$ cat config.mk
export PLATFORM = ihp-sg13g2
export DESIGN_NAME = cfg_txn_sequencer
export DESIGN_NICKNAME = d
export VERILOG_FILES = /design/src/rtl/cfg_txn_sequencer.sv
export SDC_FILE = /design/constraint.sdc
export NUM_CORES = 1
export LEC_CHECK = 0
export BUFFER_PORTS_ARGS = -buffer_cell sg13g2_buf_2
export CAP_MARGIN = 20
export CORE_ASPECT_RATIO = 0.5
export CORE_MARGIN = 30
export CORE_UTILIZATION = 43
export DETAILED_ROUTE_END_ITERATION = 8
export PLACE_DENSITY = 0.74
export SLEW_MARGIN = 20
export SYNTH_ARGS = -nofsm -noshare
export SYNTH_HDL_FRONTEND = slang
export SYNTH_SLANG_ARGS = --single-unit
$ cat constraint.sdc
create_clock -name clk_sig -period 1.4 [get_ports clk_sig]
set_clock_uncertainty 0.1 [all_clocks]
set_input_delay 0.07 -clock clk_sig [delete_from_list [all_inputs] [get_ports clk_sig]]
set_output_delay 0.07 -clock clk_sig [all_outputs]
set_load 0.05 [all_outputs]
$ cat src/rtl/cfg_txn_sequencer.sv
// Host-side transaction FIFO feeding the counter cfg bus.
// Each entry is driven with a fixed enable width followed by an idle gap.
module cfg_txn_sequencer #(
  parameter int ADDR_W        = 3,
  parameter int DATA_W        = 10,
  parameter int DEPTH         = 4,
  parameter int ENABLE_CYCLES = 2,
  parameter int GAP_CYCLES    = 1
) (
  input  logic              clk_sig,
  input  logic              rst_n_sig,
  input  logic              in_valid_i,
  output logic              in_ready_o,
  input  logic              in_rd_wr_i,
  input  logic [ADDR_W-1:0] in_addr_i,
  input  logic [DATA_W-1:0] in_wdata_i,
  output logic              cfg_enable_sig,
  output logic              cfg_rd_wr_sig,
  output logic [ADDR_W-1:0] cfg_addr_sig,
  output logic [DATA_W-1:0] cfg_wdata_sig,
  input  logic [DATA_W-1:0] cfg_rdata_sig,
  output logic              rd_valid_o,
  output logic [DATA_W-1:0] rd_data_o,
  output logic              busy_o
);

  localparam int PW   = $clog2(DEPTH);
  localparam int CMAX = (ENABLE_CYCLES > GAP_CYCLES) ?
                        ENABLE_CYCLES : GAP_CYCLES;
  localparam int CW   = $clog2(CMAX) + 1;

  typedef struct packed {
    logic              rd_wr;
    logic [ADDR_W-1:0] addr;
    logic [DATA_W-1:0] wdata;
  } txn_t;

  typedef enum logic [1:0] {
    IDLE  = 2'd0,
    DRIVE = 2'd1,
    GAP   = 2'd2
  } state_t;

  txn_t          mem [DEPTH];
  logic [PW-1:0] wr_ptr;
  logic [PW-1:0] rd_ptr;
  logic [PW:0]   count;
  state_t        state;
  logic [CW-1:0] cnt;

  logic full;
  logic push;
  logic pop;
  txn_t head;

  assign full       = (count == (PW+1)'(DEPTH));
  assign in_ready_o = !full;
  assign push       = in_valid_i && !full;
  assign head       = mem[rd_ptr];
  assign busy_o     = (state != IDLE) || (count != '0);

  // Pop happens exactly when the FSM launches a new transaction.
  assign pop = (count != '0) &&
               ((state == IDLE) ||
                ((state == GAP) && (cnt == '0)));

  always_ff @(posedge clk_sig) begin
    if (push) begin
      mem[wr_ptr] <= {in_rd_wr_i, in_addr_i, in_wdata_i};
    end
  end

  always_ff @(posedge clk_sig or negedge rst_n_sig) begin
    if (!rst_n_sig) begin
      wr_ptr <= '0;
      rd_ptr <= '0;
      count  <= '0;
    end else begin
      if (push) wr_ptr <= wr_ptr + 1'b1;
      if (pop)  rd_ptr <= rd_ptr + 1'b1;
      unique case ({push, pop})
        2'b10:   count <= count + 1'b1;
        2'b01:   count <= count - 1'b1;
        default: count <= count;
      endcase
    end
  end

  always_ff @(posedge clk_sig or negedge rst_n_sig) begin
    if (!rst_n_sig) begin
      state          <= IDLE;
      cnt            <= '0;
      cfg_enable_sig <= 1'b0;
      cfg_rd_wr_sig  <= 1'b0;
      cfg_addr_sig   <= '0;
      cfg_wdata_sig  <= '0;
      rd_valid_o     <= 1'b0;
      rd_data_o      <= '0;
    end else begin
      rd_valid_o <= 1'b0;
      unique case (state)
        IDLE: begin
          if (pop) begin
            cfg_enable_sig <= 1'b1;
            cfg_rd_wr_sig  <= head.rd_wr;
            cfg_addr_sig   <= head.addr;
            cfg_wdata_sig  <= head.wdata;
            cnt            <= CW'(ENABLE_CYCLES - 1);
            state          <= DRIVE;
          end
        end
        DRIVE: begin
          if (cnt == '0) begin
            cfg_enable_sig <= 1'b0;
            if (cfg_rd_wr_sig) begin
              rd_data_o  <= cfg_rdata_sig;
              rd_valid_o <= 1'b1;
            end
            cnt   <= CW'(GAP_CYCLES - 1);
            state <= GAP;
          end else begin
            cnt <= cnt - 1'b1;
          end
        end
        GAP: begin
          if (cnt == '0) begin
            if (pop) begin
              cfg_enable_sig <= 1'b1;
              cfg_rd_wr_sig  <= head.rd_wr;
              cfg_addr_sig   <= head.addr;
              cfg_wdata_sig  <= head.wdata;
              cnt            <= CW'(ENABLE_CYCLES - 1);
              state          <= DRIVE;
            end else begin
              state <= IDLE;
            end
          end else begin
            cnt <= cnt - 1'b1;
          end
        end
        default: state <= IDLE;
      endcase
    end
  end

endmodule

Yosys cells after proc, flatten, opt, wreduce, memory -nomap -nowiden
Memory sizes are Yosys's and may differ from the RTL's.
Index checks and enable logic that the tools add are counted.

storage, ports and cells
  input port bits = 27
  RAM bits = 56
  register bits after elaboration = 37
  output and inout port bits = 28
  memories = 1

memories
  name  depth  width  read ports  clocked after memory_dff  wr ports  line  RTL
  mem   4      14     1           0                         1         44    txn_t mem [DEPTH];

operators by class
  add/sub/neg operators = 5
  reductions and logical operators = 17
  equality and inequality tests = 8
  muxes and demuxes = 28

operators by type and width
  kind                                                                     number
  10-bit 2-to-1 mux                                                        2
  10-bit case mux with 2 select lines                                      1
  2-bit 2-to-1 mux                                                         6
  2-bit case mux with 3 select lines                                       2
  3-bit case mux with 2 select lines                                       2
  1-bit 2-to-1 mux                                                         11
  3-bit AND reduction                                                      3
  3-bit 2-to-1 mux                                                         2
  2-bit nonzero test                                                       3
  3-bit nonzero test                                                       2
  2-bit by 1-bit adder with 2-bit output, second input constant            2
  2-bit by 1-bit equality test with 1-bit output, second input constant    2
  2-bit equality test, second input constant                               2
  2-bit zero test                                                          2
  2-bit inequality test, second input constant                             2
  3-bit by 1-bit adder with 3-bit output, second input constant            1
  3-bit equality test, second input constant                               1
  1-bit logical AND                                                        3
  1-bit case mux with 3 select lines                                       1
  3-bit by 1-bit subtractor with 3-bit output, second input constant       1
  1-bit logical OR                                                         2
  2-bit by 1-bit inequality test with 1-bit output, second input constant  1
  1-bit case mux with 2 select lines                                       1
  2-bit AND reduction                                                      1
  2 further kinds                                                          2

Logic depth before layout (Yosys ltp)
Gate-level depths: netlist (run 1).

  depth after elaboration = 7
  depth in mapped cells = 6

Worst setup path after synthesis (run 1)
No wires, ideal clock.

  path type = reg-to-reg
  start = register count[0]
  end = memory mem[2][10] in the netlist's numbering
  data arrival time = 1.108 ns
  slack = 0.071 ns
  setup time = 0.122 ns
  buffers on the path = 2
  stages on the path, launching flop included = 7
  period minus slack after synthesis = 1.329 ns
  cell sequence = dfrbpq_1 > nor2_2 > nand2_1 > nand4_1 > buf_2 > buf_4 > mux2_1

on the way
  cells in the longest elaborated chain, start to end = 5

ends and longest elaborated chain
  what                                    line  RTL
  start, declared                         47    logic [PW:0] count;
  start signal, assigned                  82    2'b10: count <= count + 1'b1;
  start signal, assigned                  83    2'b01: count <= count - 1'b1;
  start signal, assigned                  84    default: count <= count;
  3-bit equality test                     56    assign full = (count == (PW+1)'(DEPTH));
  1-bit zero test                         -
  via in_ready_o                          13    output logic in_ready_o,
  1-bit logical AND                       58    assign push = in_valid_i && !full;
  1-bit 2-to-1 mux                        68    if (push) begin
  1-bit 2-to-1 mux (implied by the code)  69    mem[wr_ptr] <= {in_rd_wr_i, in_addr_i, in_wdata_i};
  end, declared                           44

The timed path passes the listed nets, and every way through them passes these cells.

Worst setup path after layout (run 1)
  start = register count[2]
  end = output port busy_o

on the way
  cells in the longest elaborated chain, start to end = 2

ends and longest elaborated chain
  what                line  RTL
  3-bit nonzero test  60    assign busy_o = (state != IDLE) || (count != '0);
  1-bit logical OR    60
  end, declared       24    output logic busy_o

No other way between the ends.

==> results of run 1 <==
-- cell usage after synthesis --
cell type | count | area (sq um)
inv_1 | 7 | 38.1
buf_4 | 3 | 43.5
a221oi_1 | 2 | 29.0
nor3_1 | 1 | 9.07
mux4_1 | 14 | 533
or2_1 | 1 | 9.07
a21o_1 | 3 | 38.1
nand3_1 | 4 | 36.3
nor2_1 | 7 | 50.8
nand2b_1 | 1 | 9.07
a22oi_1 | 1 | 10.8
a21oi_1 | 7 | 63.5
o21ai_1 | 8 | 72.6
buf_8 | 2 | 47.2
tiehi | 1 | 7.26
nor3_2 | 1 | 16.3
or3_1 | 1 | 12.7
buf_2 | 6 | 54.4
and2_2 | 1 | 10.9
nor2_2 | 1 | 10.9
dfrbpq_1 | 93 | 4560
mux2_1 | 81 | 1470
nand4_1 | 2 | 21.8
xnor2_1 | 3 | 43.5
nor2b_1 | 2 | 18.1
a21oi_2 | 1 | 14.5
xor2_1 | 1 | 14.5
nor2b_2 | 1 | 12.7
buf_1 | 3 | 21.8
nand2_2 | 2 | 21.8
nand2_1 | 11 | 79.8
-- final cells by class --
cell class                 count  share of cell area
clock inverter                 3             0.00171
inverter                       7             0.00400
tie                           56              0.0427
multi-input combinational    157               0.274
clock buffer                  17              0.0787
timing repair buffer         107               0.120
sequential                    93               0.478
-- power by group --
group	internal [mW]	total [mW]	switching (mW)
clock network	1.72	2.51	0.791
logic	1.90	3.59	1.69
registers	5.46	5.97	0.515
-- stage by stage --
step	cell area, sq um	std cells	power, mW	util
final	9520	440	12.1	0.568
after global routing	9520	440	12.6	0.568
after CTS	9520	440	12.2	0.568
after detailed placement	8330	394	9.59	0.497
after global placement	8330	394	9.52	0.497
after floorplan	7780	327	8.70	-
-- layer usage --
| metal | wire, um | up-vias |
|---|---|---|
| Metal1 | - | 1353 |
| Metal2 | 6870 | 1107 |
| Metal3 | 5540 | 28 |
| Metal4 | 73 | 2 |
| Metal5 | 4 | - |
-- final timing paths --
| path | from | end | slack [ns] |
|---|---|---|---|
| max | count[2] | busy_o | 0.11 |
| min | cfg_enable_sig | cfg_enable_sig | 0.20 |
| max reg2reg | count[1] | mem[1][1] | 0.15 |
| min reg2reg | cfg_enable_sig | cfg_enable_sig | 0.20 |
| max in group asynchronous | rst_n_sig | cfg_wdata_sig[6] | 0.62 |
| min in group asynchronous | rst_n_sig | rd_data_o[5] | 0.30 |
-- flip-flops by register name, summed over array words and instances, names as in the netlist --
register        count
cfg_addr_sig        3
cfg_enable_sig      1
cfg_rd_wr_sig       1
cfg_wdata_sig      10
cnt                 2
count               3
mem                56
rd_data_o          10
rd_ptr              2
rd_valid_o          1
state               2
wr_ptr              2
-- worst reg2reg max path, stage by stage, from the launching register on --
cell and delay (ns):
dfrbpq_1 0.25, nor2_2 0.08, a21oi_2 0.12, nor2b_2 0.23, buf_2 0.18, mux2_1 0.18
-- cells by family after synthesis --
kind of cell,after synthesis,synth area share
muxes,95,0.272
DFF,93,0.618
and+or+nand+nor,36,0.0433
AOI/OAI and AO/OA,22,0.0310
buffers and inverters,21,0.0278
xor gates and xnor gates,4,0.00787
other,1,0.000984
==> results_dict.tcl, run 1 <==
set metrics [dict create \
    cts_setup_buffers 0 \
    crit_family "simple AND/OR/NAND/NOR gates" \
    synth_area_per_cell_sq_um 27.1 \
    nets 466 \
    finalWorstSetupSlack_ns 0.107 \
    cts_hold_buffers 26 \
    gp_routability_congestion 0.518 \
    die_x_um 245 \
    cts-htree-levels 4 \
    cts-root-buf "buf_8" \
    core_area_sq_um 16800 \
    overflow 0 \
    n_tap_cell 0 \
    worst_setup_path_end_kind "primary output" \
    relSlewSlack 0.911 \
    p_leak_nw 535 \
    avgViaCountPerCell 5.66 \
    hold_ws_ns 0.199 \
    violations "fanout limit" \
    cp-start-kind "register" \
    clock_sinks 93 \
    rsz0062_at_grt "no" \
    vdd_drop_max_uv 9700 \
    area_delta_synth_final_pct 29.1 \
    final-seq-area_sq_um 4560 \
    synth-seq-cells 93 \
    cts_buffers 17 \
    whs_path_depth 2 \
    drv_cap 0 \
    port_buffers 54 \
    ios 55 \
    ys_types 31 \
    final.setup.tns_ns 0 \
    grt.busiest_layer "Metal2" \
    totalWireLength_um 12500 \
    cts_tree "built" \
    ant_nets 0 \
    dp_hpwl_um 9340 \
    layout_common_cells "dfrbpq_1 (93), mux2_1 (81), buf_2 (61)" \
    multi_input_area_sq_um 2610 \
    status "finished with violations" \
    place_ws_ns 0.157 \
    grtUsagemetal2 0.110 \
    drv_fanout 1 \
    hp-class "reg2reg" \
    timing.critical_path.cells "or3_1, nor2_1, nand2_1, buf_2" \
    period_share 0.923 \
    cts-resized-gates 0 \
    timing.final.crit_period_ns 1.29 \
    drtIter0Drc 104 \
    gr-usage-metal3 0.0760 \
    yosysWarningCount 1 \
    clock_latency_ns 0.30 \
    num_rows 24 \
    clk_pin_slew_ns 0.03 \
    grt_pass1_wl_um 19200 \
    slowest_delay_ns 0.25 \
    grt_start_max_net_pins 17 \
    finalMaxSlewViolations 0 \
    yosysSeqAreaShare 0.618 \
    path_depth 4 \
    finalSetupViolations 0 \
    synth_area_sq_um 7380 \
    drc_errors 0 \
    worst-path-buf-inv 1 \
    grt_pass1_vias 2779 \
    crit_slowest_cell "dfrbpq_1" \
    die_y_um 153 \
    ff2ff_path_depth 5 \
    die_area_sq_um 37400 \
    first_pass_iters 4 \
    cp.arrival_ns 1.12 \
    finalHoldViolCount 0 \
    layout_commonest_cell "dfrbpq_1" \
    path_class "reg2out" \
    pwr_density_cell_nw_per_um2 1270 \
    antenna_found_initial 0 \
    clockBufferDepth 2 \
    netlist_instances 272 \
    layout-drive-gt1-share 0.198 \
    max_freq_mhz 774 \
    fillers 821 \
    tightest_slew_ns 0.224 \
    diodes 0 \
    grt_util_all_layers 0.0456 \
    wire_per_inst_um 28.4 \
    initial_core_util 0.440 \
    crit_required_ns 1.23 \
    vias 2490 \
    grt.metal4_usage 0 \
    critical_path_peak_fanout 8 \
]
Note: power is estimated with default switching activity, not from simulation.
==> run 2, diff against run 1 <==
--- a/config.mk
+++ b/config.mk
@@ -7,11 +7,14 @@
 export LEC_CHECK = 0
 export BUFFER_PORTS_ARGS = -buffer_cell sg13g2_buf_2
 export CAP_MARGIN = 20
+export CELL_PAD_IN_SITES_DETAIL_PLACEMENT = 1
+export CELL_PAD_IN_SITES_GLOBAL_PLACEMENT = 1
 export CORE_ASPECT_RATIO = 0.5
 export CORE_MARGIN = 30
 export CORE_UTILIZATION = 43
+export CTS_BUF_LIST = sg13g2_buf_4 sg13g2_buf_8
 export DETAILED_ROUTE_END_ITERATION = 8
-export PLACE_DENSITY = 0.74
+export PLACE_DENSITY = 0.83
 export SLEW_MARGIN = 20
 export SYNTH_ARGS = -nofsm -noshare
 export SYNTH_HDL_FRONTEND = slang
==> run 2 against run 1 <==
Compared with the run above:
- the run still ends with fanout limit unresolved
- final cell count down 0.23%
- worst hold slack worse by 0.17 ns
- core utilization down 2.2 points
- clock power down 39%
- critical endpoint is now mem[0][6]
==> results_dict.tcl, run 2 (synthesized netlist as in run 1, its figures left out) <==
set metrics [dict create \
    dp_hpwl_um 10800 \
    wl_metal2_um 8160 \
    ff2ff_path_depth 5 \
    p_leak_nw 508 \
    status "finished with violations" \
    area_delta_synth_final_pct 24.1 \
    fin_util 0.546 \
    cts-resized-gates 0 \
    routed-wl-metal4_um 150 \
    num_rows 24 \
    grt_pass1_wl_um 21100 \
    drv_cap 0 \
    ios 55 \
    drv_fanout 1 \
    grt_pass1_vias 2942 \
    ant_nets 0 \
    violations "fanout limit" \
    drc_errors 0 \
    wire_per_inst_um 31.7 \
    antenna_found_initial 0 \
    finalSetupViolations 0 \
    finalMaxSlewViolations 0 \
    initial_core_util 0.440 \
    cts-htree-levels 4 \
    worst_setup_path_end_kind "register" \
    tightest_slew_ns 0.234 \
    min_from "in_valid_i" \
    cp.arrival_ns 1.30 \
    avgViaCountPerCell 5.94 \
    whs_path_depth 4 \
    overflow 0 \
    die_y_um 153 \
    final.setup.tns_ns 0 \
    core_area_sq_um 16800 \
    r2r_start "count[0]" \
    critical_path_peak_fanout 7 \
    path_class "reg2reg" \
    clockBufferDepth 2 \
    vias 2606 \
    wl_metal3_um 5620 \
    die_area_sq_um 37400 \
    clk_pin_slew_ns 0.03 \
    vdd_drop_max_uv 8560 \
    totalWireLength_um 13900 \
    drtIter0Drc 92 \
    cts_tree "built" \
    pwr_density_cell_nw_per_um2 1220 \
    layout-drive-gt1-share 0.196 \
    holdPathEnd "wr_ptr[1]" \
    n_tap_cell 0 \
    top_register "mem" \
    r2r_end "mem[0][6]" \
    timing.final.crit_period_ns 1.29 \
    instances_no_fill 439 \
    cts_buffers 17 \
    first_pass_iters 4 \
    hp-class "in2reg" \
    relSlewSlack 0.907 \
    grt_util_all_layers 0.0495 \
    max_freq_mhz 775 \
    port_buffers 54 \
    grt_start_max_net_pins 17 \
    layout_commonest_cell "dfrbpq_1" \
    layout_common_cells "dfrbpq_1 (93), mux2_1 (81), buf_2 (59)" \
    die_x_um 245 \
    clock_latency_ns 0.23 \
    cts-root-buf "buf_8" \
    nets 465 \
    finalHoldViolCount 0 \
    largest_reg_flops 56 \
    gp_routability_congestion 0.549 \
    top_regs "mem x56, cfg_wdata_sig x10, rd_data_o x10" \
    period_share 0.921 \
    clock_sinks 93 \
    rrSetupSlack_ns 0.11 \
    crit_required_ns 1.41 \
    rsz0062_at_grt "no" \
    fillers 974 \
    cp-start-kind "register" \
    placed_cells 394 \
    diodes 0 \
]
==> run 2: critical path, stage by stage, from the launching register on <==
cell and delay, ns:
dfrbpq_1 0.25, nor2_2 0.09, a21o_1 0.17, nor3_2 0.11, buf_1 0.24, mux2_1 0.21
==> run 2: final cells by class <==
type / instances / area [sq um] / area share
clock inverters: 3 / 16.3 / 0.00178
multi-input cells: 157 / 2610 / 0.285
clock buffers: 17 / 401 / 0.0438
tie cells: 56 / 406 / 0.0444
inverters: 7 / 38.1 / 0.00416
repair buffers: 106 / 1120 / 0.123
flip-flops and latches: 93 / 4560 / 0.498
==> run 2: timing repair <==
| action | in CTS | in global routing |
|---|---|---|
| hold endpoints to repair | 68 | 0 |
| setup buffers | 0 | 0 |
| hold buffers | 25 | 0 |
==> run 2: stage by stage <==
stage | area [sq um] | hold WS (ns) | setup slack (ns) | power, mW
3_5_place_dp | 8330 | 0.171 | 0.122 | 9.70
6_report | 9150 | 0.0302 | 0.110 | 11.2
3_3_place_gp | 8330 | 0.169 | 0.202 | 9.49
5_1_grt | 9150 | 0.0268 | 0.0253 | 11.7
2_1_floorplan | 7780 | 0.0670 | 0.0708 | 8.70
4_1_cts | 9150 | 0.0185 | 0.110 | 11.3
==> run 2: layer usage <==
layer	GRT usage	up-vias	part of all wire
Metal2	0.129	1224	0.59
Metal3	0.0753	33	0.40
Metal4	0	0	0.011
Metal1	-	1349	-
Metal5	0	-	0
==> run 2: worst max path at each step <==
stage	start	endpoint	slack (ns)	cells after the start
finish	count[0]	mem[0][6]	0.11	5
global route	count[0]	mem[0][6]	0.03	5
CTS	count[0]	mem[0][6]	0.11	5
detailed placement	count[0]	mem[0][12]	0.12	5
global placement	count[0]	mem[1][8]	0.20	5
floorplan	count[0]	mem[2][10]	0.07	6
==> run 2: power by group <==
group | internal (mW) | total, mW | switching [mW]
Clock | 0.890 | 1.52 | 0.635
Combinational | 1.90 | 3.64 | 1.75
Sequential | 5.46 | 6.02 | 0.569
Total | 8.24 | 11.2 | 2.95
